This design was run with a modified .lib file in place of the original IHP SG13G2 PDK's. Gate delays, capacitances and power were changed (see the excerpt below), so these are not the results of the original IHP SG13G2. The PDK's .lef, .gds and wire RC files are unchanged.

`src/rtl/muldiv_pkg.sv`:
```
`default_nettype none
// ============================================================================
// Module      : muldiv_pkg
// Description : Shared definitions for the multi-cycle multiply/divide
//               sequencer: operation encoding, FSM state type, default
//               datapath width and the divide-by-zero quotient fill value.
// Revision    : 1.0 - initial release
// ============================================================================
package muldiv_pkg;

    localparam int WIDTH_DEFAULT = 32;

    // Operation encoding driven by the decode stage.
    localparam logic [2:0] OP_MULT  = 3'd0;
    localparam logic [2:0] OP_MULTU = 3'd1;
    localparam logic [2:0] OP_DIV   = 3'd2;
    localparam logic [2:0] OP_DIVU  = 3'd3;
    localparam logic [2:0] OP_MTHI  = 3'd4;
    localparam logic [2:0] OP_MTLO  = 3'd5;

    // Quotient returned on divide by zero; sliced down to WIDTH (WIDTH <= 64).
    localparam logic [63:0] DIVZ_LO = 64'hFFFF_FFFF_FFFF_FFFF;

    typedef enum logic [1:0] {
        ST_IDLE = 2'd0,
        ST_CALC = 2'd1,
        ST_FIX  = 2'd2
    } state_t;

endpackage : muldiv_pkg
`default_nettype wire

```
`src/rtl/muldiv_iter.sv`:
```
`default_nettype none
// ============================================================================
// Module      : muldiv_iter
// Description : One combinational iteration of the multiply/divide datapath.
//               Multiply : shift-add on {acc, shr}; shr holds the multiplier
//                          and is consumed from the LSB.
//               Divide   : restoring shift-subtract; acc is the partial
//                          remainder, shr holds the dividend and collects
//                          quotient bits from the LSB.
// Ports       : is_div  - 1 selects divide step, 0 selects multiply step
//               acc_in  - upper working register (WIDTH+1 bits)
//               shr_in  - lower working register (WIDTH bits)
//               opnd    - multiplicand or divisor magnitude
//               acc_out - next upper working register
//               shr_out - next lower working register
// Revision    : 1.0 - initial release
// ============================================================================
module muldiv_iter #(
    parameter int WIDTH = 32
) (
    input  logic             is_div,
    input  logic [WIDTH:0]   acc_in,
    input  logic [WIDTH-1:0] shr_in,
    input  logic [WIDTH-1:0] opnd,
    output logic [WIDTH:0]   acc_out,
    output logic [WIDTH-1:0] shr_out
);

    logic [WIDTH:0]   w_sum;
    logic [WIDTH:0]   w_shifted;
    logic [WIDTH+1:0] w_diff;

    // Multiply: add the multiplicand when the current multiplier bit is set.
    // acc_in[WIDTH] is always 0 entering a step, so WIDTH+1 bits cannot wrap.
    assign w_sum = shr_in[0] ? (acc_in + {1'b0, opnd}) : acc_in;

    // Divide: bring the next dividend bit into the partial remainder and
    // trial-subtract; the extra top bit of w_diff is the borrow.
    assign w_shifted = {acc_in[WIDTH-1:0], shr_in[WIDTH-1]};
    assign w_diff    = {1'b0, w_shifted} - {2'b00, opnd};

    always_comb begin
        acc_out = '0;
        shr_out = '0;
        if (is_div) begin
            if (w_diff[WIDTH+1]) begin
                acc_out = w_shifted;
                shr_out = {shr_in[WIDTH-2:0], 1'b0};
            end else begin
                acc_out = w_diff[WIDTH:0];
                shr_out = {shr_in[WIDTH-2:0], 1'b1};
            end
        end else begin
            acc_out = {1'b0, w_sum[WIDTH:1]};
            shr_out = {w_sum[0], shr_in[WIDTH-1:1]};
        end
    end

endmodule : muldiv_iter
`default_nettype wire

```
`src/rtl/muldiv_ctrl.sv`:
```
`default_nettype none
// ============================================================================
// Module      : muldiv_ctrl
// Description : Multi-cycle sequencer for MULT/MULTU/DIV/DIVU/MTHI/MTLO.
//               Owns the architectural HI/LO registers. A mul/div runs on
//               operand magnitudes for WIDTH iterations, then a FIX cycle
//               applies sign correction and commits HI/LO.
// Ports       : clk    - rising-edge clock
//               reset  - synchronous active-high reset
//               start  - request, sampled only in IDLE
//               op     - operation code (muldiv_pkg OP_*)
//               a      - rs operand: dividend / multiplicand / MTHI-MTLO data
//               b      - rt operand: divisor / multiplier
//               cancel - exception flush; aborts an in-flight mul/div
//               busy   - high whenever the FSM is not IDLE
//               done   - one-cycle pulse after HI/LO commit by a mul/div
//               hi, lo - HI/LO registers, read directly by MFHI/MFLO
// Revision    : 1.0 - initial release
// ============================================================================
module muldiv_ctrl
    import muldiv_pkg::*;
#(
    parameter int WIDTH = WIDTH_DEFAULT
) (
    input  logic             clk,
    input  logic             reset,
    input  logic             start,
    input  logic [2:0]       op,
    input  logic [WIDTH-1:0] a,
    input  logic [WIDTH-1:0] b,
    input  logic             cancel,
    output logic             busy,
    output logic             done,
    output logic [WIDTH-1:0] hi,
    output logic [WIDTH-1:0] lo
);

    localparam int               c_cnt_w    = $clog2(WIDTH + 1);
    localparam logic [c_cnt_w-1:0] c_cnt_last = c_cnt_w'(WIDTH - 1);

    state_t               r_state;
    state_t               w_state_nxt;
    logic [c_cnt_w-1:0]   r_cnt;

    logic [WIDTH:0]       r_acc;
    logic [WIDTH-1:0]     r_shr;
    logic [WIDTH-1:0]     r_opnd;
    logic [WIDTH-1:0]     r_a_orig;
    logic                 r_is_div;
    logic                 r_neg_res;
    logic                 r_neg_rem;
    logic                 r_div_zero;

    logic [WIDTH-1:0]     r_hi;
    logic [WIDTH-1:0]     r_lo;
    logic                 r_done;

    logic                 w_idle_req;
    logic                 w_is_md;
    logic                 w_accept;
    logic                 w_commit;
    logic                 w_signed;
    logic                 w_op_div;
    logic [WIDTH-1:0]     w_a_mag;
    logic [WIDTH-1:0]     w_b_mag;

    logic [WIDTH:0]       w_acc_nxt;
    logic [WIDTH-1:0]     w_shr_nxt;

    logic [2*WIDTH-1:0]   w_prod;
    logic [2*WIDTH-1:0]   w_prod_fix;
    logic [WIDTH-1:0]     w_quo_fix;
    logic [WIDTH-1:0]     w_rem_fix;
    logic [WIDTH-1:0]     w_hi_res;
    logic [WIDTH-1:0]     w_lo_res;

    // ------------------------------------------------------------------------
    // Request decode. cancel in IDLE suppresses any same-cycle start.
    // ------------------------------------------------------------------------
    assign w_idle_req = (r_state == ST_IDLE) && start && !cancel;
    assign w_is_md    = (op[2] == 1'b0);           // MULT/MULTU/DIV/DIVU
    assign w_accept   = w_idle_req && w_is_md;
    assign w_signed   = !op[0];                    // MULT and DIV are even codes
    assign w_op_div   = op[1];

    // Negating the most negative value yields itself, which read as unsigned
    // is the correct magnitude 2^(WIDTH-1).
    assign w_a_mag = (w_signed && a[WIDTH-1]) ? (-a) : a;
    assign w_b_mag = (w_signed && b[WIDTH-1]) ? (-b) : b;

    assign w_commit = (r_state == ST_FIX) && !cancel;

    // ------------------------------------------------------------------------
    // FSM
    // ------------------------------------------------------------------------
    always_ff @(posedge clk) begin
        if (reset) begin
            r_state <= ST_IDLE;
        end else begin
            r_state <= w_state_nxt;
        end
    end

    always_comb begin
        w_state_nxt = r_state;
        case (r_state)
            ST_IDLE: begin
                if (w_accept) begin
                    w_state_nxt = ST_CALC;
                end
            end
            ST_CALC: begin
                if (cancel) begin
                    w_state_nxt = ST_IDLE;
                end else if (r_cnt == c_cnt_last) begin
                    w_state_nxt = ST_FIX;
                end
            end
            ST_FIX: begin
                w_state_nxt = ST_IDLE;
            end
            default: begin
                w_state_nxt = ST_IDLE;
            end
        endcase
    end

    // ------------------------------------------------------------------------
    // Single-iteration datapath
    // ------------------------------------------------------------------------
    muldiv_iter #(
        .WIDTH (WIDTH)
    ) u_iter (
        .is_div  (r_is_div),
        .acc_in  (r_acc),
        .shr_in  (r_shr),
        .opnd    (r_opnd),
        .acc_out (w_acc_nxt),
        .shr_out (w_shr_nxt)
    );

    // ------------------------------------------------------------------------
    // Sign correction and result selection for the FIX commit.
    // Divide by zero bypasses sign correction: LO is all ones and HI is the
    // original (uncorrected) dividend.
    // ------------------------------------------------------------------------
    assign w_prod     = {r_acc[WIDTH-1:0], r_shr};
    assign w_prod_fix = r_neg_res ? (-w_prod) : w_prod;
    assign w_quo_fix  = r_neg_res ? (-r_shr) : r_shr;
    assign w_rem_fix  = r_neg_rem ? (-r_acc[WIDTH-1:0]) : r_acc[WIDTH-1:0];

    always_comb begin
        w_hi_res = '0;
        w_lo_res = '0;
        if (!r_is_div) begin
            w_hi_res = w_prod_fix[2*WIDTH-1:WIDTH];
            w_lo_res = w_prod_fix[WIDTH-1:0];
        end else if (r_div_zero) begin
            w_hi_res = r_a_orig;
            w_lo_res = DIVZ_LO[WIDTH-1:0];
        end else begin
            w_hi_res = w_rem_fix;
            w_lo_res = w_quo_fix;
        end
    end

    // ------------------------------------------------------------------------
    // Working registers, counter, HI/LO
    // ------------------------------------------------------------------------
    always_ff @(posedge clk) begin
        if (reset) begin
            r_cnt      <= '0;
            r_acc      <= '0;
            r_shr      <= '0;
            r_opnd     <= '0;
            r_a_orig   <= '0;
            r_is_div   <= 1'b0;
            r_neg_res  <= 1'b0;
            r_neg_rem  <= 1'b0;
            r_div_zero <= 1'b0;
            r_hi       <= '0;
            r_lo       <= '0;
            r_done     <= 1'b0;
        end else begin
            r_done <= w_commit;

            if (w_idle_req && (op == OP_MTHI)) begin
                r_hi <= a;
            end
            if (w_idle_req && (op == OP_MTLO)) begin
                r_lo <= a;
            end

            if (w_accept) begin
                r_cnt      <= '0;
                r_acc      <= '0;
                r_is_div   <= w_op_div;
                r_a_orig   <= a;
                r_div_zero <= w_op_div && (b == '0);
                r_neg_res  <= w_signed && (a[WIDTH-1] ^ b[WIDTH-1]);
                r_neg_rem  <= w_signed && w_op_div && a[WIDTH-1];
                // The lower register is consumed/shifted: dividend or multiplier.
                r_shr      <= w_op_div ? w_a_mag : w_b_mag;
                r_opnd     <= w_op_div ? w_b_mag : w_a_mag;
            end else if ((r_state == ST_CALC) && !cancel) begin
                r_acc <= w_acc_nxt;
                r_shr <= w_shr_nxt;
                r_cnt <= r_cnt + 1'b1;
            end

            if (w_commit) begin
                r_hi <= w_hi_res;
                r_lo <= w_lo_res;
            end
        end
    end

    assign busy = (r_state != ST_IDLE);
    assign done = r_done;
    assign hi   = r_hi;
    assign lo   = r_lo;

endmodule : muldiv_ctrl
`default_nettype wire

```
`config.mk`:
```
export PLATFORM = ihp-sg13g2
export DESIGN_NAME = muldiv_ctrl
export DESIGN_NICKNAME = d
export VERILOG_FILES = /design/src/rtl/muldiv_pkg.sv /design/src/rtl/muldiv_iter.sv /design/src/rtl/muldiv_ctrl.sv
export SDC_FILE = /design/constraint.sdc
export NUM_CORES = 1
export LEC_CHECK = 0
export ABC_CLOCK_PERIOD_IN_PS = 5400
export BUFFER_PORTS_ARGS = -buffer_cell sg13g2_buf_4
export CAP_MARGIN = 20
export CELL_PAD_IN_SITES_DETAIL_PLACEMENT = 1
export CELL_PAD_IN_SITES_GLOBAL_PLACEMENT = 1
export CORE_UTILIZATION = 48
export CTS_BUF_LIST = sg13g2_buf_4 sg13g2_buf_8 sg13g2_buf_16
export DETAILED_ROUTE_END_ITERATION = 8
export LIB_FILES = /design/modified/sg13g2_stdcell_typ_1p20V_25C.lib
export PLACE_DENSITY = 0.85
export SYNTH_ARGS = -nofsm -noshare
export SYNTH_HDL_FRONTEND = slang
export SYNTH_SLANG_ARGS = --single-unit
```
`constraint.sdc`:
```
create_clock -name clk -period 5.4 [get_ports clk]
set_input_delay 0.27 -clock clk [delete_from_list [all_inputs] [get_ports clk]]
set_output_delay 0.27 -clock clk [all_outputs]
set_load 0.005 [all_outputs]
```
`ihp-sg13g2_excerpts/config.mk`:
```
# Some lines of ihp-sg13g2/config.mk
# A value set with ?= is a default, which the design's own settings replace.
export DONT_USE_CELLS += \
sg13g2_lgcp_1 \
sg13g2_sighold \
sg13g2_slgcp_1 \
sg13g2_dfrbp_2
export IO_PLACER_V ?= Metal2
export IO_PLACER_H ?= Metal3
export CORE_MARGIN ?= 17.5
export PLACE_DENSITY ?= 0.65
export MIN_ROUTING_LAYER    ?= Metal2
export MAX_ROUTING_LAYER    ?= Metal5
```
`ihp-sg13g2_excerpts/tech.lef`:
```
# Some lines of ihp-sg13g2/lef/sg13g2_tech.lef
LAYER Metal2
  TYPE ROUTING ;
  DIRECTION VERTICAL ;
  PITCH 0.48 ;
  WIDTH 0.20 ;
END Metal2
LAYER Metal3
  TYPE ROUTING ;
  DIRECTION HORIZONTAL ;
  PITCH 0.42 ;
  WIDTH 0.20 ;
END Metal3
LAYER Metal4
  TYPE ROUTING ;
  DIRECTION VERTICAL ;
  PITCH 0.48 ;
  WIDTH 0.20 ;
END Metal4
LAYER Metal5
  TYPE ROUTING ;
  DIRECTION HORIZONTAL ;
  PITCH 0.42 ;
  WIDTH 0.20 ;
END Metal5
# Some lines of ihp-sg13g2/lef/sg13g2_stdcell.lef
SITE CoreSite
  CLASS CORE ;
  SIZE 0.48 BY 3.78 ;
END CoreSite
```
`ihp-sg13g2_excerpts/setRC.tcl`:
```
# Some lines of ihp-sg13g2/setRC.tcl
# Resistance in kohm and capacitance in pF, per um of wire. Final timing uses extracted values instead.
set_layer_rc -layer Metal2 -resistance 2.53519E-03 -capacitance 1.69121E-04
set_layer_rc -layer Metal3 -resistance 1.54329E-03 -capacitance 1.82832E-04
set_layer_rc -layer Metal4 -resistance 6.31424E-04 -capacitance 1.66454E-04
set_layer_rc -layer Metal5 -resistance 6.84051E-04 -capacitance 8.57431E-05
set_wire_rc -signal -resistance 2.07259E-03 -capacitance 1.73072E-04
set_wire_rc -clock -resistance 2.48603E-03 -capacitance 1.44812E-04
```
`ihp-sg13g2_excerpts/modified/cells.lib`:
```
/* Modified .lib (not the original IHP SG13G2 values) */
/* Excerpt of the modified library that the flow read. It holds, for a selection of cell families,
   the type with the most instances after synthesis of the first run. It also covers part of the
   worst setup path after synthesis of the first run. Delay tables are given for some arcs of that
   path, cut to the rows and columns near its slews and loads. Where several tables fit an arc's
   edges, the slowest sets its delay; tables that set no delay on this path are left out. The other
   tables are samples, cut to their first index points. Everything else is left out. */
/* /design/modified/sg13g2_stdcell_typ_1p20V_25C.lib (modified) */
library (sg13g2_stdcell_typ_1p20V_25C) {
  delay_model : table_lookup;
  capacitive_load_unit (1,pf);
  leakage_power_unit : "1pW";
  time_unit : "1ns";
  voltage_unit : "1V";
  nom_voltage : 1.2;
  power_lut_template (POWER_7x7ds1) {
    variable_1 : input_transition_time;
    variable_2 : total_output_net_capacitance;
  }
  lu_table_template (TIMING_DELAY_7x7ds1) {
    variable_1 : input_net_transition;
    variable_2 : total_output_net_capacitance;
  }
  power_lut_template (passive_POWER_7x1ds1) {
    variable_1 : input_transition_time;
  }
  cell (sg13g2_a21oi_1) {
    area : 9.072;
    cell_leakage_power : 165.992;
    pin (Y) {
      direction : "output";
      function : "!((A1*A2)+B1)";
      timing () {
        related_pin : "A1";
        timing_sense : negative_unate;
        timing_type : combinational;
        cell_rise (TIMING_DELAY_7x7ds1) {
          index_1 ("0.0186, 0.0966, 0.174");
          index_2 ("0.001, 0.0234");
          values ( \
            "0.0497248, 0.189425", \
            "0.0770067, 0.223832", \
            "0.0919408, 0.252759" \
          );
        }
      }
    }
    pin (A1) {
      direction : "input";
      capacitance : 0.00385782;
      rise_capacitance : 0.00382198;
      fall_capacitance : 0.00389366;
    }
    pin (A2) {
      direction : "input";
      capacitance : 0.00390335;
      rise_capacitance : 0.00396265;
      fall_capacitance : 0.00384404;
    }
    pin (B1) {
      direction : "input";
      capacitance : 0.00368421;
      rise_capacitance : 0.00377446;
      fall_capacitance : 0.00359397;
    }
  }
  cell (sg13g2_and2_1) {
    area : 9.072;
    cell_leakage_power : 238.065;
    pin (X) {
      direction : "output";
      function : "(A*B)";
      timing () {
        related_pin : "A";
        timing_sense : positive_unate;
        timing_type : combinational;
        cell_rise (TIMING_DELAY_7x7ds1) {
          index_1 ("0.0186, 0.0966");
          index_2 ("0.001, 0.0234, 0.039");
          values ( \
            "0.123976, 0.252603, 0.334328", \
            "0.184171, 0.314618, 0.396201" \
          );
        }
      }
    }
    pin (A) {
      direction : "input";
      capacitance : 0.00256799;
      rise_capacitance : 0.00256981;
      fall_capacitance : 0.00256615;
    }
    pin (B) {
      direction : "input";
      capacitance : 0.00256148;
      rise_capacitance : 0.00261539;
      fall_capacitance : 0.00250757;
    }
  }
  cell (sg13g2_buf_1) {
    area : 7.2576;
    cell_leakage_power : 107.007;
    pin (X) {
      direction : "output";
      function : "A";
    }
    pin (A) {
      direction : "input";
      capacitance : 0.00276134;
      rise_capacitance : 0.00279713;
      fall_capacitance : 0.00272554;
    }
  }
  cell (sg13g2_buf_4) {
    area : 14.5152;
    pin (X) {
      direction : "output";
      function : "A";
      timing () {
        related_pin : "A";
        timing_sense : positive_unate;
        timing_type : combinational;
        cell_fall (TIMING_DELAY_7x7ds1) {
          index_1 ("0.0186, 0.0966, 0.174");
          index_2 ("0.001, 0.0936");
          values ( \
            "0.121143, 0.245693", \
            "0.193699, 0.320207", \
            "0.241578, 0.372133" \
          );
        }
      }
    }
    pin (A) {
      direction : "input";
      capacitance : 0.00451662;
      rise_capacitance : 0.00470822;
      fall_capacitance : 0.00432503;
    }
  }
  cell (sg13g2_dfrbpq_1) {
    area : 48.9888;
    cell_leakage_power : 745.353;
    pin (Q) {
      direction : "output";
      function : "IQ";
      timing () {
        related_pin : "CLK";
        timing_sense : non_unate;
        timing_type : rising_edge;
        cell_fall (TIMING_DELAY_7x7ds1) {
          index_1 ("0.0186, 0.0966, 0.174");
          index_2 ("0.001, 0.0234");
          values ( \
            "0.189771, 0.257215", \
            "0.23603, 0.303629", \
            "0.267128, 0.334692" \
          );
        }
      }
    }
    pin (CLK) {
      direction : "input";
      capacitance : 0.00368367;
      rise_capacitance : 0.00394924;
      fall_capacitance : 0.00337385;
      internal_power () {
        rise_power (passive_POWER_7x1ds1) {
          index_1 ("0.0186, 0.0966");
          values ( \
            "0.0135876, 0.0131124" \
          );
        }
      }
    }
    pin (D) {
      direction : "input";
      capacitance : 0.00188809;
      rise_capacitance : 0.00187467;
      fall_capacitance : 0.00190153;
    }
    pin (RESET_B) {
      direction : "input";
      capacitance : 0.00676526;
      rise_capacitance : 0.00677846;
      fall_capacitance : 0.00675425;
    }
    ff (IQ,IQN) {
      clear : "RESET_B'";
      clocked_on : "CLK";
      next_state : "D";
    }
  }
  cell (sg13g2_inv_1) {
    area : 5.4432;
    cell_leakage_power : 108.366;
    pin (Y) {
      direction : "output";
      function : "!(A)";
      timing () {
        related_pin : "A";
        timing_sense : negative_unate;
        timing_type : combinational;
        cell_rise (TIMING_DELAY_7x7ds1) {
          index_1 ("0.0186, 0.0966, 0.174");
          index_2 ("0.001, 0.0234");
          values ( \
            "0.0238551, 0.0984804", \
            "0.0462067, 0.14776", \
            "0.0573728, 0.186795" \
          );
        }
      }
    }
    pin (A) {
      direction : "input";
      capacitance : 0.00324022;
      rise_capacitance : 0.0032987;
      fall_capacitance : 0.00318175;
    }
  }
  cell (sg13g2_mux2_1) {
    area : 18.144;
    cell_leakage_power : 327.631;
    pin (X) {
      direction : "output";
      function : "(!S*A0)+(S*A1)";
      timing () {
        related_pin : "A0";
        timing_sense : positive_unate;
        timing_type : combinational;
        cell_rise (TIMING_DELAY_7x7ds1) {
          index_1 ("0.0186, 0.0966");
          index_2 ("0.001, 0.0234, 0.039");
          values ( \
            "0.111978, 0.212073, 0.27499", \
            "0.162314, 0.262881, 0.325934" \
          );
        }
      }
    }
    pin (A0) {
      direction : "input";
      capacitance : 0.00305861;
      rise_capacitance : 0.00310531;
      fall_capacitance : 0.00301189;
    }
    pin (A1) {
      direction : "input";
      capacitance : 0.00317307;
      rise_capacitance : 0.00321959;
      fall_capacitance : 0.00312655;
    }
    pin (S) {
      direction : "input";
      capacitance : 0.00555534;
      rise_capacitance : 0.00560625;
      fall_capacitance : 0.00550443;
    }
  }
  cell (sg13g2_nand2_1) {
    area : 7.2576;
    cell_leakage_power : 147.055;
    pin (Y) {
      direction : "output";
      function : "!(A*B)";
    }
    pin (A) {
      direction : "input";
      capacitance : 0.0040403;
      rise_capacitance : 0.0040987;
      fall_capacitance : 0.00398191;
    }
    pin (B) {
      direction : "input";
      capacitance : 0.00416937;
      rise_capacitance : 0.00433444;
      fall_capacitance : 0.00400428;
    }
  }
  cell (sg13g2_nand3b_1) {
    area : 12.7008;
    pin (Y) {
      direction : "output";
      function : "!(!A_N*B*C)";
      timing () {
        related_pin : "A_N";
        timing_sense : positive_unate;
        timing_type : combinational;
        cell_fall (TIMING_DELAY_7x7ds1) {
          index_1 ("0.0186, 0.0966, 0.174");
          index_2 ("0.001, 0.0234");
          values ( \
            "0.0944236, 0.265431", \
            "0.133559, 0.30459", \
            "0.157644, 0.328766" \
          );
        }
      }
    }
    pin (A_N) {
      direction : "input";
      capacitance : 0.00311158;
      rise_capacitance : 0.00315353;
      fall_capacitance : 0.00306963;
    }
    pin (B) {
      direction : "input";
      capacitance : 0.00416233;
      rise_capacitance : 0.00431031;
      fall_capacitance : 0.00401433;
    }
    pin (C) {
      direction : "input";
      capacitance : 0.00418578;
      rise_capacitance : 0.00435561;
      fall_capacitance : 0.00401594;
    }
  }
  cell (sg13g2_nor2_1) {
    area : 7.2576;
    cell_leakage_power : 82.0943;
    pin (Y) {
      direction : "output";
      function : "!(A+B)";
    }
    pin (A) {
      direction : "input";
      capacitance : 0.00331434;
      rise_capacitance : 0.00328328;
      fall_capacitance : 0.00334541;
    }
    pin (B) {
      direction : "input";
      capacitance : 0.00318178;
      rise_capacitance : 0.00326212;
      fall_capacitance : 0.00310142;
    }
  }
  cell (sg13g2_nor4_2) {
    area : 21.7728;
    pin (Y) {
      direction : "output";
      function : "!(A+B+C+D)";
      timing () {
        related_pin : "C";
        timing_sense : negative_unate;
        timing_type : combinational;
        cell_rise (TIMING_DELAY_7x7ds1) {
          index_1 ("0.0186, 0.0966");
          index_2 ("0.001, 0.0468");
          values ( \
            "0.172, 0.689031", \
            "0.21651, 0.738143" \
          );
        }
      }
    }
    pin (A) {
      direction : "input";
      capacitance : 0.00627718;
      rise_capacitance : 0.00620466;
      fall_capacitance : 0.00634969;
    }
    pin (B) {
      direction : "input";
      capacitance : 0.0062317;
      rise_capacitance : 0.00621279;
      fall_capacitance : 0.00625061;
    }
    pin (C) {
      direction : "input";
      capacitance : 0.00618255;
      rise_capacitance : 0.00621316;
      fall_capacitance : 0.00615193;
    }
    pin (D) {
      direction : "input";
      capacitance : 0.00603203;
      rise_capacitance : 0.00623336;
      fall_capacitance : 0.00583069;
    }
  }
  cell (sg13g2_o21ai_1) {
    area : 9.072;
    cell_leakage_power : 264.678;
    pin (Y) {
      direction : "output";
      function : "!((A1+A2)*B1)";
      timing () {
        related_pin : "A2";
        timing_sense : negative_unate;
        timing_type : combinational;
        cell_fall (TIMING_DELAY_7x7ds1) {
          index_1 ("0.0966, 0.174");
          index_2 ("0.001, 0.0234, 0.039");
          values ( \
            "0.122003, 0.329045, 0.455826", \
            "0.146779, 0.385421, 0.518212" \
          );
        }
      }
      internal_power () {
        related_pin : "B1";
        rise_power (POWER_7x7ds1) {
          index_1 ("0.0186, 0.0966");
          index_2 ("0.001, 0.0234");
          values ( \
            "0.00119104, 0.00155222", \
            "0.00108318, 0.00138622" \
          );
        }
      }
    }
    pin (A1) {
      direction : "input";
      capacitance : 0.0032704;
      rise_capacitance : 0.00336025;
      fall_capacitance : 0.00318055;
    }
    pin (A2) {
      direction : "input";
      capacitance : 0.00324038;
      rise_capacitance : 0.00342171;
      fall_capacitance : 0.00305905;
    }
    pin (B1) {
      direction : "input";
      capacitance : 0.00311334;
      rise_capacitance : 0.00320063;
      fall_capacitance : 0.00302605;
    }
  }
  cell (sg13g2_or2_1) {
    area : 9.072;
    cell_leakage_power : 141.321;
    pin (X) {
      direction : "output";
      function : "(A+B)";
    }
    pin (A) {
      direction : "input";
      capacitance : 0.00239469;
      rise_capacitance : 0.00238552;
      fall_capacitance : 0.00240384;
    }
    pin (B) {
      direction : "input";
      capacitance : 0.00222821;
      rise_capacitance : 0.00227849;
      fall_capacitance : 0.00217791;
    }
  }
  cell (sg13g2_or4_1) {
    area : 14.5152;
    pin (X) {
      direction : "output";
      function : "(A+B+C+D)";
      timing () {
        related_pin : "B";
        timing_sense : positive_unate;
        timing_type : combinational;
        cell_fall (TIMING_DELAY_7x7ds1) {
          index_1 ("0.0186, 0.0966");
          index_2 ("0.001, 0.0234");
          values ( \
            "0.270174, 0.399704", \
            "0.309698, 0.439462" \
          );
        }
      }
    }
    pin (A) {
      direction : "input";
      capacitance : 0.00251021;
      rise_capacitance : 0.00252299;
      fall_capacitance : 0.00249744;
    }
    pin (B) {
      direction : "input";
      capacitance : 0.00242224;
      rise_capacitance : 0.00245628;
      fall_capacitance : 0.0023882;
    }
    pin (C) {
      direction : "input";
      capacitance : 0.00239046;
      rise_capacitance : 0.00243991;
      fall_capacitance : 0.00234102;
    }
    pin (D) {
      direction : "input";
      capacitance : 0.00231082;
      rise_capacitance : 0.00241197;
      fall_capacitance : 0.00220967;
    }
  }
  cell (sg13g2_tiehi) {
    area : 7.2576;
    cell_leakage_power : 77.2279;
    pin (L_HI) {
      direction : "output";
      function : "1";
    }
  }
  cell (sg13g2_xnor2_1) {
    area : 14.5152;
    cell_leakage_power : 272.674;
    pin (Y) {
      direction : "output";
      function : "!(A^B)";
      timing () {
        related_pin : "B";
        timing_sense : positive_unate;
        timing_type : combinational;
        when : "A";
        cell_rise (TIMING_DELAY_7x7ds1) {
          index_1 ("0.174, 0.3294");
          index_2 ("0.001, 0.0234, 0.039");
          values ( \
            "0.144798, 0.227176, 0.278837", \
            "0.180681, 0.26603, 0.317443" \
          );
        }
      }
      internal_power () {
        related_pin : "B";
        rise_power (POWER_7x7ds1) {
          index_1 ("0.0186, 0.0966");
          index_2 ("0.001, 0.0234, 0.039");
          values ( \
            "0.00540917, 0.00538669, 0.00526397", \
            "0.00517988, 0.00528708, 0.00526103" \
          );
        }
      }
    }
    pin (A) {
      direction : "input";
      capacitance : 0.00646506;
      rise_capacitance : 0.00650323;
      fall_capacitance : 0.00642689;
    }
    pin (B) {
      direction : "input";
      capacitance : 0.00585156;
      rise_capacitance : 0.00587605;
      fall_capacitance : 0.00582706;
    }
  }
}
```
(results with the modified .lib)
Yosys cells after proc, flatten, opt, wreduce, memory -nomap -nowiden
Cells that the tools add are included.
{"block": "word_totals", "register_bits": 206, "latchBits": 0, "ram_bits": 0, "mem_bits_ro": 0, "input_bits": 71, "output_inout_bits": 66, "elab_cells": 79, "memories": 0}
{"block": "classes", "n_addsub": 8, "mul": 0, "div": 0, "order_cmp": 0, "eq_ne": 7, "shifts": 0, "muxes": 26, "bitwise_logic": 2, "reduce_logical": 23}
{"operator": "32-bit two-way mux", "n": 17}
{"operator": "32-bit negation", "n": 4}
{"operator": "33-bit two-way mux", "n": 3}
{"operator": "64-bit two-way mux", "n": 1}
{"operator": "64-bit negation", "n": 1}
{"operator": "33-bit by 32-bit subtractor with 34-bit output", "n": 1}
{"operator": "33-bit by 32-bit adder with 33-bit output", "n": 1}
{"operator": "32-bit logical NOT", "n": 1}
{"operator": "1-bit logical AND", "n": 13}
{"operator": "2-bit nonzero test", "n": 4}
{"operator": "6-bit by 1-bit adder with 6-bit output (second input constant)", "n": 1}
{"operator": "3-bit == test (second input constant)", "n": 2}
{"operator": "6-bit by 5-bit == test with 1-bit output (second input constant)", "n": 1}
{"operator": "2-bit two-way mux", "n": 3}
{"operator": "2-bit one-hot mux with 2 select lines", "n": 1}
{"operator": "3-bit != test (second input constant)", "n": 1}
{"operator": "2-bit by 1-bit == test with 1-bit output (second input constant)", "n": 1}
{"operator": "2-bit == test (second input constant)", "n": 1}
{"operator": "1-bit logical NOT", "n": 2}
{"operator": "2-bit logical NOT", "n": 1}
{"operator": "2-bit != test (second input constant)", "n": 1}
{"operator": "2-bit AND reduction", "n": 1}
{"operator": "2-bit OR reduction", "n": 1}
{"operator": "1-bit two-way mux", "n": 1}
{"operator": "2 further kinds", "n": 2}

Logic depth before layout (Yosys ltp)
Gate-level depths: netlist of the first run.
{"block": "depth", "word_depth": 6, "ltp_mapped": 19, "ltp_nobuf": 13}

By module
From an unflattened synthesis of the first run, not the netlist that was laid out.
{"block": "unflattened", "cells_unflattened": 2897, "area_unflattened_um2": 36386.0}
{"module": "muldiv_ctrl", "n_inst": 1, "cells_per_inst": 2037, "area_each_um2": 27485.0, "seq_area_each_um2": 10091.7}
{"module": "muldiv_iter", "n_inst": 1, "cells_per_inst": 860, "area_each_um2": 8901.0, "seq_area_each_um2": 0.0}

Worst setup path before layout of the first run
No wires, ideal clock.
{"block": "synth_timing", "path_kind": "reg2reg", "start": "reg r_shr[1]", "end": "reg r_hi[23] (netlist: hi[23])", "setup_time_ns": 0.186, "arrival_time_ns": 4.478, "required_time_ns": 5.214, "path_slack_ns": 0.735, "path_stages_with_launch": 20, "path_buffers": 6, "synth_period_minus_slack_ns": 4.665, "cell_sequence": "dfrbpq_1 > buf_4 > or4_1 > buf_4 > nor4_2 > nand4_1 > or4_1 > buf_4 > nand3b_1 > or4_1 > buf_4 > nand2b_1 > buf_4 > or3_1 > buf_4 > o21ai_1 > xnor2_1 > o21ai_1 > o21ai_1 > nor2b_1"}
{"block": "synth_via", "elab_chain_cells": 4}
{"item": "start: declaration", "line_no": "muldiv_ctrl.sv:46", "source": "logic [WIDTH-1:0] r_shr;"}
{"item": "start signal: assignment", "line_no": "muldiv_ctrl.sv:203", "source": "r_shr <= w_op_div ? w_a_mag : w_b_mag;"}
{"item": "start signal: assignment", "line_no": "muldiv_ctrl.sv:207", "source": "r_shr <= w_shr_nxt;"}
{"item": "64-bit negation", "line_no": "muldiv_ctrl.sv:148", "source": "assign w_prod_fix = r_neg_res ? (-w_prod) : w_prod;"}
{"item": "64-bit two-way mux", "line_no": "muldiv_ctrl.sv:148"}
{"item": "32-bit two-way mux", "line_no": "muldiv_ctrl.sv:155", "source": "if (!r_is_div) begin"}
{"item": "32-bit two-way mux", "line_no": "muldiv_ctrl.sv:211", "source": "if (w_commit) begin"}
{"item": "end signal: assignment", "line_no": "muldiv_ctrl.sv:212", "source": "r_hi <= w_hi_res;"}
{"item": "end: declaration", "line_no": "muldiv_ctrl.sv:54", "source": "logic [WIDTH-1:0] r_hi;"}
No other way between the ends.
A chain may end at the register's enable or synchronous reset.

Worst setup path in the final report of the first run
{"block": "layout_timing", "start": "in a[0]", "end": "reg r_shr[29]"}
{"block": "layout_via", "elab_chain_cells": 4}
{"item": "start: declaration", "line_no": "muldiv_ctrl.sv:29", "source": "input logic [WIDTH-1:0] a,"}
{"item": "32-bit negation", "line_no": "muldiv_ctrl.sv:88", "source": "assign w_a_mag = (w_signed && a[WIDTH-1]) ? (-a) : a;"}
{"item": "32-bit two-way mux", "line_no": "muldiv_ctrl.sv:88"}
{"item": "32-bit two-way mux", "line_no": "muldiv_ctrl.sv:203"}
{"item": "32-bit two-way mux", "line_no": "muldiv_ctrl.sv:194", "source": "if (w_accept) begin"}
No other way between the ends.

Use of the excerpt's cells after synthesis of the first run
{"lib_cell": "nand2_1", "n": 334, "area_um2": 2424.0}
{"lib_cell": "buf_1", "n": 282, "area_um2": 2046.6}
{"lib_cell": "nor2_1", "n": 275, "area_um2": 1995.8}
{"lib_cell": "o21ai_1", "n": 274, "area_um2": 2485.7}
{"lib_cell": "a21oi_1", "n": 266, "area_um2": 2413.2}
{"lib_cell": "xnor2_1", "n": 216, "area_um2": 3135.3}
{"lib_cell": "dfrbpq_1", "n": 206, "area_um2": 10091.7}
{"lib_cell": "inv_1", "n": 101, "area_um2": 549.8}
{"lib_cell": "and2_1", "n": 49, "area_um2": 444.5}
{"lib_cell": "mux2_1", "n": 37, "area_um2": 671.3}
{"lib_cell": "or2_1", "n": 33, "area_um2": 299.4}
{"lib_cell": "buf_4", "n": 15, "area_um2": 217.7}
{"lib_cell": "nand3b_1", "n": 14, "area_um2": 177.8}
{"lib_cell": "or4_1", "n": 9, "area_um2": 130.6}
{"lib_cell": "nor4_2", "n": 6, "area_um2": 130.6}
{"lib_cell": "tiehi", "n": 1, "area_um2": 7.3}
{"lib_cell": "types not in the excerpt (15)", "n": 534, "area_um2": 5845.4}
{"lib_cell": "all cells", "n": 2652, "area_um2": 33066.8}

Slew, load and delay along the worst setup path after synthesis of the first run
No wires, ideal clock.
{"block": "synth_launch", "path_kind": "reg2reg", "launch_clock_arrival_ns": 0.0000}
{"lib_cell": "dfrbpq_1", "pins": "CLK to Q", "edge_in_out": "rise to fall", "in_slew_ns": 0.0000, "fanout": 1, "load_cap_pF": 0.0043, "arc_delay_ns": 0.1888, "t_out_ns": 0.1888}
{"lib_cell": "buf_4", "pins": "A to X", "edge_in_out": "fall to fall", "in_slew_ns": 0.0296, "fanout": 6, "load_cap_pF": 0.0212, "arc_delay_ns": 0.1585, "t_out_ns": 0.3473}
{"lib_cell": "or4_1", "pins": "B to X", "edge_in_out": "fall to fall", "in_slew_ns": 0.0609, "fanout": 1, "load_cap_pF": 0.0043, "arc_delay_ns": 0.3109, "t_out_ns": 0.6581}
{"lib_cell": "buf_4", "pins": "A to X", "edge_in_out": "fall to fall", "in_slew_ns": 0.0691, "fanout": 4, "load_cap_pF": 0.0163, "arc_delay_ns": 0.1889, "t_out_ns": 0.8470}
{"lib_cell": "nor4_2", "pins": "C to Y", "edge_in_out": "fall to rise", "in_slew_ns": 0.0565, "fanout": 4, "load_cap_pF": 0.0163, "arc_delay_ns": 0.3672, "t_out_ns": 1.2142}
{"lib_cell": "nand4_1", "pins": "B to Y", "edge_in_out": "rise to fall", "in_slew_ns": 0.3818, "fanout": 4, "load_cap_pF": 0.0125, "arc_delay_ns": 0.3327, "t_out_ns": 1.5469}
{"lib_cell": "or4_1", "pins": "C to X", "edge_in_out": "fall to fall", "in_slew_ns": 0.2622, "fanout": 1, "load_cap_pF": 0.0043, "arc_delay_ns": 0.3663, "t_out_ns": 1.9132}
{"lib_cell": "buf_4", "pins": "A to X", "edge_in_out": "fall to fall", "in_slew_ns": 0.0742, "fanout": 5, "load_cap_pF": 0.0163, "arc_delay_ns": 0.1936, "t_out_ns": 2.1068}
{"lib_cell": "nand3b_1", "pins": "A_N to Y", "edge_in_out": "fall to fall", "in_slew_ns": 0.0569, "fanout": 3, "load_cap_pF": 0.0084, "arc_delay_ns": 0.1701, "t_out_ns": 2.2769}
{"lib_cell": "or4_1", "pins": "D to X", "edge_in_out": "fall to fall", "in_slew_ns": 0.1764, "fanout": 1, "load_cap_pF": 0.0043, "arc_delay_ns": 0.3042, "t_out_ns": 2.5811}
{"lib_cell": "buf_4", "pins": "A to X", "edge_in_out": "fall to fall", "in_slew_ns": 0.0715, "fanout": 5, "load_cap_pF": 0.0163, "arc_delay_ns": 0.1912, "t_out_ns": 2.7722}
{"lib_cell": "nand2b_1", "pins": "A_N to Y", "edge_in_out": "fall to fall", "in_slew_ns": 0.0567, "fanout": 1, "load_cap_pF": 0.0043, "arc_delay_ns": 0.1149, "t_out_ns": 2.8872}
{"lib_cell": "buf_4", "pins": "A to X", "edge_in_out": "fall to fall", "in_slew_ns": 0.0877, "fanout": 7, "load_cap_pF": 0.0201, "arc_delay_ns": 0.2115, "t_out_ns": 3.0987}
{"lib_cell": "or3_1", "pins": "A to X", "edge_in_out": "fall to fall", "in_slew_ns": 0.0630, "fanout": 1, "load_cap_pF": 0.0043, "arc_delay_ns": 0.2376, "t_out_ns": 3.3363}
{"lib_cell": "buf_4", "pins": "A to X", "edge_in_out": "fall to fall", "in_slew_ns": 0.0586, "fanout": 5, "load_cap_pF": 0.0164, "arc_delay_ns": 0.1792, "t_out_ns": 3.5155}
{"lib_cell": "o21ai_1", "pins": "A1 to Y", "edge_in_out": "fall to rise", "in_slew_ns": 0.0560, "fanout": 1, "load_cap_pF": 0.0059, "arc_delay_ns": 0.2243, "t_out_ns": 3.7398}
{"lib_cell": "xnor2_1", "pins": "B to Y", "edge_in_out": "rise to rise", "in_slew_ns": 0.1946, "fanout": 1, "load_cap_pF": 0.0034, "arc_delay_ns": 0.1585, "t_out_ns": 3.8983}
{"lib_cell": "o21ai_1", "pins": "A2 to Y", "edge_in_out": "rise to fall", "in_slew_ns": 0.1159, "fanout": 1, "load_cap_pF": 0.0031, "arc_delay_ns": 0.1479, "t_out_ns": 4.0462}
{"lib_cell": "o21ai_1", "pins": "A2 to Y", "edge_in_out": "fall to rise", "in_slew_ns": 0.1069, "fanout": 1, "load_cap_pF": 0.0025, "arc_delay_ns": 0.1985, "t_out_ns": 4.2447}
{"lib_cell": "nor2b_1", "pins": "B_N to Y", "edge_in_out": "rise to rise", "in_slew_ns": 0.1456, "fanout": 1, "load_cap_pF": 0.0019, "arc_delay_ns": 0.2336, "t_out_ns": 4.4783}
{"block": "synth_capture", "arrival_time_ns": 4.4783, "required_time_ns": 5.2138, "path_slack_ns": 0.7355}

(results with the modified .lib)
==> implementation parameters, run 1 <==
Parameter                              Value

Cells and area
  Final std cells w/o fill    3,009
  Post-layout nets    3,079
  Share of post-route cells with drive strength above 1    0.0645
  Design Area, Final    38,000 um2
  Commonest cells after routing, fill and taps aside    nand2_1 (334), nor2_1 (275), o21ai_1 (274), a21oi_1 (266), buf_1 (262)
  P&R area growth vs syn    14.9%
  Number of antenna diodes    0
  Commonest non-fill, non-tap cell in the layout    nand2_1

Worst hold path
  Tightest Hold Check Type    in2reg
  Hold Path Depth    4

Global routing
  Overflow left after global routing    0
  Global-route wire length before repair    around 150,000 um
  Largest net degree at the start of global routing    9
  Total track usage    0.149
  Antenna violations before repair    0
  Number of global-route vias before repair    19,700

Worst setup path
  Required time of the worst setup path    5.92 ns
  R2R depth    15
  Type of destination of the critical path    register
  Worst reg2reg setup slack    0.37 ns
  Element type at the critical path start    primary input
  Critical Path Sink    r_shr[29]
  Start of the worst register-to-register path    r_shr[1]
  Class of the most critical setup path    in2reg
  Critical register-to-register path endpoint    hi[31]
  Worst endpoint data arrival time    between 5 and 6 ns
  Maximum fanout count along the critical path    8
  Ordered list of cells on the worst path    dlygate4sd3_1, buf_4, or4_1, nor4_2, nand4_1, nor4_2, nand2_1, nor3_2, nand2_1, nor3_2, and3_1, nor2_1, xnor2_1, o21ai_1
  Critical Path Start    a[0]
  Critical-path cell with the highest stage delay    dlygate4sd3_1
  Highest cell delay on the worst timing path    0.73 ns

STA
  Worst-margin pin slew    1.32 ns
  Achievable clock frequency    195 MHz
  Crit share post-route    0.951
  Period minus WS final    5.13 ns
  Setup Viol. Count Final    0
  Setup_tns    0 ns
  Final Hold Violating Endpoints    0
  Number of max-fanout violations in the final report    0
  Post-route setup slack    roughly 0.27 ns
  Setup repair after global routing missed its margin    no
  Count of final max-slew check failures    0
  Clock skew after layout    around 0.030 ns
  Max transition margin    0.474

Synthesis
  Syn. warnings    1
  Netlist area before placement    between 30,000 and 40,000 um2
  Part of the Yosys area used for sequential elements    0.305
  Synthesized instance count    2,652
  Syn Area/Cell    12.5 um2
  Main flop type after synthesis    dfrbpq_1
  #FFs+latches synth    a little over 200
  Yosys cell types    31

Clocking
  H-tree depth    2
  CTS Sinks    between 200 and 250
  TritonCTS clock tree    done
  Clock latency on the worst-skew pair    0.76 ns
  Master cell of the clock root buffer    buf_8
  Num CTS Buffers    31
  Longest Clk Path Bufs    3
  Clk slew on worst S/H paths    0.07 ns

Drt
  Violation count after the first detailed-route iteration    between 1,500 and 2,000
  Metal4 routed wirelength    9090 um
  Remaining antenna violation count after routing    0
  Number of design rule violations left after detail routing    0
  DRT Pass-1 Iters    5
  Routed Wire Length    103,000 um
  Post-detailed-route via-to-cell ratio    about 6.7
  Metal3 routed WL    41,800 um
  Wire length per cell    around 34 um
  Length of routed wiring on Metal2    between 50,000 and 60,000 um
  Via count of the routed design    20,000

Floorplan
  Number of ports placed on the die boundary    between 100 and 150
  Core area    68,400 um2
  Tap cell count    0
  Die outline height    297 um
  Number of core rows    69
  DIE WIDTH    297 um
  Area of the die    88,500 um2
  Starting density of the core    0.484

Placed design
  Cell count after placement    2,936
  Worst slack at placement    0.179 ns
  Routability congestion estimate from global placement    0.528
  Half-perimeter wire length after placement    roughly 83,000 um
  Buffers added on ports    136
  Placement Cell Area    36,000 um2

Power and ir drop
  Final Total Pwr    4.42 mW
  Cell area power density    between 100 and 150 nW/um2
  VDD IR max    3.62 mV
  Total leakage power    roughly 2300 nW

Run status
  Run status    completed

Job
  Max capacitance violation total    0
-- logic make-up (layout without fill, tap and decap cells) --
family                 Yosys count  count (layout)  share of synthesized area
flip-flops                     206             206                      0.305
other                            1             206                   0.000219
AO/OA/AOI/OAI                  688             688                      0.205
AND/OR/NAND/NOR               1028            1028                      0.260
buffers and inverters          425             577                     0.0925
XOR/XNOR                       267             267                      0.117
multiplexers                    37              37                     0.0203
-- where the power goes --
group | switching [mW] | total (mW) | internal (mW)
clock | 0.580 | 1.23 | 0.648
combinational | 0.412 | 0.599 | 0.186
sequential | 0.0321 | 2.59 | 2.56
-- metal layers --
| metal | up-vias | global-route usage | part of all wire |
|---|---|---|---|
| Metal3 | 1035 | 0.213 | 0.41 |
| Metal1 | 9508 | - | - |
| Metal4 | 2 | 0.0140 | 0.088 |
| Metal2 | 9481 | 0.387 | 0.51 |
| Metal5 | - | 0 | 0.00032 |
-- worst max-delay path, delay by kind of cell --
| family | cells | cell delay (ns) |
|---|---|---|
| AOI/OAI and AO/OA | 1 | 0.34 |
| buffers and inverters | 2 | 1.02 |
| and+or+nand+nor | 10 | 3.75 |
| xor gates and xnor gates | 1 | 0.27 |
-- Yosys cell counts (all sizes together), types with 2 or more instances --
master  count  area share
nor2b      37       0.010
or4         9      0.0040
a22oi      65       0.021
nand3      55       0.015
xnor2     216       0.095
nor3       73       0.021
a21oi     266       0.073
xor2       51       0.022
and2       49       0.013
nand2     334       0.073
buf       324       0.076
or3        15      0.0058
a21o       23      0.0088
and4        2     0.00088
nor2      275       0.060
a221oi     60       0.026
or2        33      0.0091
inv       101       0.017
nor4       19      0.0082
o21ai     274       0.075
nand2b     80       0.022
nand3b     14      0.0054
dfrbpq    206        0.31
and3       11      0.0042
nand4      22      0.0072
mux2       37       0.020
-- stage by stage --
stage                     hold slack [ns]  utilization
after floorplan                     0.355            -
after global placement              0.369        0.526
after detailed placement            0.378        0.526
after CTS                         0.00986        0.555
after global routing               0.0209        0.556
final                              0.0532        0.556
-- state kept, by name, indices dropped and copies added, names as in the netlist --
| signal | count |
|---|---|
| r_acc | 33 |
| hi | 32 |
| lo | 32 |
| r_a_orig | 32 |
| r_opnd | 32 |
| r_shr | 32 |
| r_cnt | 6 |
| r_state | 2 |
| done | 1 |
| r_div_zero | 1 |
| r_is_div | 1 |
| r_neg_rem | 1 |
| r_neg_res | 1 |
-- final cells by class --
cell class	instances	area, um2
repair buffers	442	4520
flip-flops and latches	206	10100
multi-input cells	2020	19900
tie cells	206	1500
clock inverters	1	7.26
inverters	101	550
fillers	5051	30400
clock buffers	33	1390
-- repair_timing --
item                                    in CTS  in global routing
hold buffers                                34                  0
setup buffers                                0                  5
hold endpoints to repair                    62                  0
resized for setup                            0                  5
endpoints found under the setup margin       0                 36
-- worst min-delay path by stage --
| stage | end | startpoint | slack [ns] |
|---|---|---|---|
| 2_1_floorplan | r_a_orig[10] | r_a_orig[10] | 0.36 |
| 3_3_place_gp | r_opnd[27] | r_opnd[27] | 0.37 |
| 3_5_place_dp | r_a_orig[8] | r_a_orig[8] | 0.38 |
| 4_1_cts | r_div_zero | b[31] | 0.01 |
| 5_1_grt | r_div_zero | b[31] | 0.02 |
| 6_report | r_div_zero | b[31] | 0.05 |
No activity file was read; power rests on OpenSTA's default activity.
==> inputs of run 2 (changes only) <==
--- a/config.mk
+++ b/config.mk
@@ -15,6 +15,7 @@
 export DETAILED_ROUTE_END_ITERATION = 8
 export LIB_FILES = /design/modified/sg13g2_stdcell_typ_1p20V_25C.lib
 export PLACE_DENSITY = 0.85
+export RECOVER_POWER = 100
 export SYNTH_ARGS = -nofsm -noshare
 export SYNTH_HDL_FRONTEND = slang
 export SYNTH_SLANG_ARGS = --single-unit
(results with the modified .lib)
==> implementation parameters, run 2 (same netlist as run 1, synthesis figures left out) <==
Parameter                              Value

Run status
  Run status    completed

STA
  Setup repair after global routing missed its margin    no
  Crit share post-route    0.967 (+0.0160)
  Max transition margin    0.466 (-0.00794)
  Clock skew after layout    0.0327 ns (+0.00228 ns)
  Count of final max-slew check failures    0 (unchanged)
  Setup Viol. Count Final    0 (unchanged)
  Setup_tns    0 ns (unchanged)
  Final Hold Violating Endpoints    0 (unchanged)
  Worst-margin pin slew    1.34 ns (+0.0199 ns)
  Hold_ws    0.0554 ns (+0.00220 ns)
  Post-route setup slack    0.180 ns (-0.0865 ns)
  Achievable clock frequency    192 MHz (-1.7%)
  Number of max-fanout violations in the final report    0 (unchanged)
  Period minus WS final    5.22 ns (+0.0865 ns)

Worst setup path
  Highest cell delay on the worst timing path    0.74 ns (about the same)
  Worst endpoint data arrival time    5.74 ns (+0.08 ns)
  Start of the worst register-to-register path    r_opnd[12]
  Critical-path cell with the highest stage delay    dlygate4sd3_1
  Class of the most critical setup path    in2reg
  Maximum fanout count along the critical path    8 (unchanged)
  Critical register-to-register path endpoint    r_acc[22]
  Element type at the critical path start    primary input
  Worst reg2reg setup slack    0.29 ns (-0.08 ns)
  Ordered list of cells on the worst path    dlygate4sd3_1, buf_4, or4_1, nor4_2, nand4_1, nor4_2, nand2_1, nor3_2, nand2_1, nor3_2, and3_1, nor2_1, xnor2_1, o21ai_1
  R2R depth    16 (+1)
  Required time of the worst setup path    5.92 ns (about the same)
  Type of destination of the critical path    register

Drt
  Number of design rule violations left after detail routing    0 (unchanged)
  Via count of the routed design    20,100 (+0.19%)
  Remaining antenna violation count after routing    0 (unchanged)
  Metal3 routed WL    41,900 um (+0.42%)
  Length of routed wiring on Metal2    52,400 um (+0.62%)
  DRT Pass-1 Iters    5 (unchanged)
  Metal4 routed wirelength    8700 um (-4.3%)
  Violation count after the first detailed-route iteration    1,732 (+2.5%)
  Post-detailed-route via-to-cell ratio    6.67 (+0.19%)
  Routed Wire Length    103,000 um (+0.17%)
  Wire length per cell    34.3 um (+0.17%)

Placed design
  Half-perimeter wire length after placement    83,200 um (unchanged)
  Routability congestion estimate from global placement    0.528 (unchanged)
  Buffers added on ports    136 (unchanged)
  Worst slack at placement    0.179 ns (unchanged)

Power and ir drop
  Part of the total power dissipated in the clock network    0.278 (about the same)
  Final Total Pwr    4.42 mW (about the same)
  Net switching power    1.02 mW (about the same)
  Gate power share    0.135 (about the same)
  Internal    3.40 mW (about the same)
  VDD IR max    3.62 mV (about the same)
  Portion of total power attributed to sequential cells    0.587 (about the same)
  Total leakage power    2330 nW (-0.39%)
  Cell area power density    116 nW/um2 (about the same)
  Fraction of power spent switching nets    0.232 (about the same)

Cells and area
  Max reg flops    33 (unchanged)
  Share of post-route cells with drive strength above 1    0.0412 (-0.0233)
  P&R area growth vs syn    14.8% (about the same)
  Sequential cell area in the final layout    10,100 um2 (unchanged)
  Register with the most flip-flops    r_acc
  Post-layout nets    3,079 (unchanged)
  Commonest cells after routing, fill and taps aside    nand2_1 (334), nor2_1 (275), o21ai_1 (274), a21oi_1 (266), buf_1 (265)
  Number of antenna diodes    0 (unchanged)
  Commonest non-fill, non-tap cell in the layout    nand2_1
  Footprint of the multi-input gates    19,900 um2 (about the same)
  Filler cell count    5,050 (-0.020%)

Floorplan
  Die outline height    297 um (unchanged)
  Tap cell count    0 (unchanged)
  Core area    68,400 um2 (unchanged)
  Number of ports placed on the die boundary    137 (unchanged)
  Area of the die    88,500 um2 (unchanged)
  DIE WIDTH    297 um (unchanged)
  Starting density of the core    0.484 (unchanged)
  Number of core rows    69 (unchanged)

Worst hold path
  Hold Path Depth    4 (unchanged)
  Hold path startpoint    b[31]
  Destination of the worst hold path    r_div_zero
  Tightest Hold Check Type    in2reg

Clocking
  H-tree depth    2 (unchanged)
  Clk slew on worst S/H paths    0.07 ns (about the same)
  Longest Clk Path Bufs    3 (unchanged)
  TritonCTS clock tree    done
  Clock latency on the worst-skew pair    0.76 ns (about the same)
  Master cell of the clock root buffer    buf_8
  Num CTS Buffers    31 (unchanged)
  CTS Sinks    206 (unchanged)

Global routing
  Antenna violations before repair    0 (unchanged)
  Number of global-route vias before repair    19,700 (unchanged)
  Overflow left after global routing    0 (unchanged)
  Global-route wire length before repair    152,000 um (unchanged)
  Total track usage    0.149 (unchanged)
  Largest net degree at the start of global routing    9 (unchanged)

Job
  Max capacitance violation total    0 (unchanged)
==> run 2: changes by cell type in the layout (fill, tap and decap cells not counted), sizes merged <==
| cell | before | now |
|---|---|---|
| buf | 441 | 375 |
| dlygate4sd2 | 0 | 66 |
==> run 2: critical path: cells and delay by family <==
family | cells | cell delay, ns
and+or+nand+nor | 10 | 3.80
AOI/OAI and AO/OA | 1 | 0.35
xor gates and xnor gates | 1 | 0.29
buffers and inverters | 2 | 1.03
==> run 2: worst max-delay path by stage <==
stage,from,endpoint,slack (ns),cells past startpoint
after floorplan,r_shr[1],hi[23],0.74,19
after global placement,r_acc[11],r_acc[19],0.43,15
after detailed placement,r_acc[11],r_acc[19],0.18,15
after CTS,r_opnd[12],r_acc[19],0.11,15
after global routing,a[0],r_shr[29],0.04,14
final,a[0],r_shr[29],0.18,14
==> run 2: power by group through the flow <==
stage / registers (mW) / clock network, mW / logic [mW]
floorplan: 2.62 / 0 / 0.403
global route: 2.59 / 1.29 / 0.647
global placement: 2.65 / 0 / 0.541
detailed placement: 2.65 / 0 / 0.560
CTS: 2.59 / 1.22 / 0.578
finish: 2.59 / 1.23 / 0.598
==> run 2: metal layers <==
metal	track usage	part of all wire	vias to the layer above
Metal1	-	-	9501
Metal2	0.387	0.51	9546
Metal3	0.213	0.41	1005
Metal4	0.0140	0.084	12
Metal5	0	0.00092	-
==> run 2: final cells by class <==
type / instances / area share
Multi-Input combinational cell: 2020 / 0.525
Sequential cell: 206 / 0.266
Timing Repair Buffer: 442 / 0.119
Tie cell: 206 / 0.0394
Clock buffer: 33 / 0.0366
Inverter: 101 / 0.0145
Clock inverter: 1 / 0.000191
==> run 2: what timing repair did <==
item	in CTS	in global routing
endpoints found under the setup margin	0	36
hold endpoints to repair	62	0
hold buffers	34	0
gates resized for setup	0	5
setup buffers	0	5
==> run 2: metrics by stage <==
step	std cells	util	cell area, um2
after floorplan	2857	-	34600
after global placement	2936	0.526	36000
after detailed placement	2936	0.526	36000
after CTS	3004	0.555	37900
after global routing	3009	0.555	38000
final	3009	0.555	38000
==> inputs of run 3 (changes only) <==
--- a/config.mk
+++ b/config.mk
@@ -10,11 +10,11 @@
 export CAP_MARGIN = 20
 export CELL_PAD_IN_SITES_DETAIL_PLACEMENT = 1
 export CELL_PAD_IN_SITES_GLOBAL_PLACEMENT = 1
-export CORE_UTILIZATION = 48
-export CTS_BUF_LIST = sg13g2_buf_4 sg13g2_buf_8 sg13g2_buf_16
+export CORE_UTILIZATION = 49
+export CTS_BUF_LIST = sg13g2_buf_8
 export DETAILED_ROUTE_END_ITERATION = 8
 export LIB_FILES = /design/modified/sg13g2_stdcell_typ_1p20V_25C.lib
-export PLACE_DENSITY = 0.85
+export PLACE_DENSITY = 0.87
 export RECOVER_POWER = 100
 export SYNTH_ARGS = -nofsm -noshare
 export SYNTH_HDL_FRONTEND = slang
(results with the modified .lib)
==> implementation parameters, run 3 (same netlist as run 1, synthesis figures left out) <==
Parameter                              Value

Placed design
  Worst slack at placement    0.0825 ns (-0.0962 ns)
  Half-perimeter wire length after placement    82,500 um (-0.80%)
  Cell count after placement    2,937 (+0.034%)
  Buffers added on ports    136 (unchanged)
  Routability congestion estimate from global placement    0.561 (+6.2%)

Power and ir drop
  Cell area power density    108 nW/um2 (-6.9%)
  Total leakage power    2210 nW (-5.2%)
  VDD IR max    2.60 mV (-28%)

Drt
  Wire length per cell    34.2 um (-0.23%)
  Remaining antenna violation count after routing    0 (unchanged)
  Length of routed wiring on Metal2    52,000 um (-0.59%)
  Via count of the routed design    20,200 (+0.92%)
  Number of design rule violations left after detail routing    0 (unchanged)
  Metal4 routed wirelength    9920 um (+14%)
  Violation count after the first detailed-route iteration    1,700 (-1.8%)
  DRT Pass-1 Iters    5 (unchanged)
  Metal3 routed WL    40,800 um (-2.7%)
  Post-detailed-route via-to-cell ratio    6.73 (+0.92%)
  Routed Wire Length    103,000 um (-0.23%)

Worst setup path
  Element type at the critical path start    primary input
  Critical Path Start    a[0]
  Required time of the worst setup path    5.92 ns (about the same)
  Ordered list of cells on the worst path    dlygate4sd3_1, buf_4, or4_1, nor4_2, nand4_1, nor4_2, nand2_1, nor3_2, nand2_1, nor3_1, buf_1, a21oi_1, xnor2_1, inv_1, o21ai_1, o21ai_1
  R2R depth    15 (-1)
  Critical-path cell with the highest stage delay    dlygate4sd3_1
  Critical register-to-register path endpoint    hi[10]
  Class of the most critical setup path    in2reg
  Type of destination of the critical path    register
  Worst reg2reg setup slack    0.32 ns (+0.03 ns)
  Highest cell delay on the worst timing path    0.71 ns (-0.03 ns)
  Start of the worst register-to-register path    r_shr[3]
  Worst endpoint data arrival time    5.77 ns (+0.03 ns)
  Maximum fanout count along the critical path    8 (unchanged)

Cells and area
  Commonest cells after routing, fill and taps aside    nand2_1 (334), nor2_1 (275), o21ai_1 (274), buf_1 (270), a21oi_1 (266)
  Filler cell count    4,998 (-1.0%)
  Commonest non-fill, non-tap cell in the layout    nand2_1
  Final std cells w/o fill    3,009 (unchanged)
  Sequential cell area in the final layout    10,100 um2 (unchanged)
  Number of antenna diodes    0 (unchanged)
  Post-layout nets    3,079 (unchanged)
  Footprint of the multi-input gates    19,900 um2 (-0.25%)
  Share of post-route cells with drive strength above 1    0.0382 (-0.00299)
  P&R area growth vs syn    12.8%
  Register with the most flip-flops    r_acc
  Max reg flops    33 (unchanged)

Worst hold path
  Destination of the worst hold path    r_neg_res
  Hold path startpoint    b[31]
  Tightest Hold Check Type    in2reg
  Hold Path Depth    5 (+1)

Clocking
  Num CTS Buffers    31 (unchanged)
  Clk slew on worst S/H paths    0.09 ns (+0.02 ns)
  Clock latency on the worst-skew pair    0.72 ns (-0.04 ns)
  H-tree depth    2 (unchanged)
  Master cell of the clock root buffer    buf_8
  Longest Clk Path Bufs    3 (unchanged)
  TritonCTS clock tree    done
  CTS Sinks    206 (unchanged)

Global routing
  Overflow left after global routing    0 (unchanged)
  Largest net degree at the start of global routing    9 (unchanged)
  Global-route wire length before repair    153,000 um (+0.66%)
  Total track usage    0.153 (+0.00451)
  Number of global-route vias before repair    19,700 (+0.0051%)
  Antenna violations before repair    0 (unchanged)

STA
  Final Hold Violating Endpoints    0 (unchanged)
  Setup_tns    0 ns (unchanged)
  Number of max-fanout violations in the final report    0 (unchanged)
  Max transition margin    0.600 (+0.134)
  Worst-margin pin slew    1.00 ns (-0.337 ns)
  Period minus WS final    5.25 ns (+0.0332 ns)
  Crit share post-route    0.973 (+0.00615)
  Setup repair after global routing missed its margin    no
  Achievable clock frequency    190 MHz (-0.63%)
  Count of final max-slew check failures    0 (unchanged)
  Clock skew after layout    0.0563 ns (+0.0236 ns)
  Post-route setup slack    0.147 ns (-0.0332 ns)
  Hold_ws    0.0957 ns (+0.0404 ns)
  Setup Viol. Count Final    0 (unchanged)

Floorplan
  DIE WIDTH    295 um (-0.90%)
  Area of the die    86,900 um2 (-1.8%)
  Starting density of the core    0.496 (+0.0126)
  Number of core rows    68 (-1.4%)
  Tap cell count    0 (unchanged)
  Core area    66,600 um2 (-2.5%)
  Die outline height    295 um (-0.90%)
  Number of ports placed on the die boundary    137 (unchanged)

Run status
  Run status    completed

Job
  Max capacitance violation total    0 (unchanged)
run 3: area by class of cell:
type                            instances  area share
Tie cell                              206      0.0401
Sequential cell                       206       0.271
Timing Repair Buffer                  442       0.120
Multi-Input combinational cell       2020       0.533
Clock buffer                           33      0.0209
Clock inverter                          1    0.000195
Inverter                              101      0.0147
run 3: through the flow:
step / utilization / instance area, um2 / power, mW
4_1_cts: 0.560 / 37300 / 4.01
5_1_grt: 0.560 / 37300 / 4.15
6_report: 0.560 / 37300 / 4.04
2_1_floorplan: - / 34600 / 3.03
3_3_place_gp: 0.540 / 36000 / 3.18
3_5_place_dp: 0.540 / 36000 / 3.21
run 3: worst max path at each step:
stage	end	slack, ns	depth (start not counted)
6_report	r_shr[26]	0.15	16
5_1_grt	r_acc[19]	0.003	15
4_1_cts	r_opnd[29]	0.24	14
3_5_place_dp	r_shr[31]	0.08	13
3_3_place_gp	r_shr[31]	0.36	13
2_1_floorplan	hi[23]	0.74	19
run 3: report_power, final:
group          switching (mW)  total, mW  internal, mW
logic                   0.410      0.594         0.183
registers              0.0315       2.58          2.55
clock network           0.515      0.868         0.351
total                   0.957       4.04          3.09
run 3: repair_timing:
action | CTS | global route
hold buffers | 33 | 0
endpoints found under the setup margin | 0 | 30
setup buffers | 0 | 5
hold endpoints to repair | 57 | 0
resized for setup | 0 | 0
run 3: worst max-delay path, delay by kind of cell:
kind,cells,cell delay (ns)
compound gates,3,0.63
simple gates,8,3.13
xor+xnor,1,0.21
buf+inv,4,1.53
run 3: layer usage:
layer   part of all wire  global-route usage  vias up
Metal1                 -                   -     9509
Metal2              0.51               0.398     9617
Metal3              0.40               0.215     1110
Metal4             0.096              0.0185       12
Metal5           0.00068                   0        -
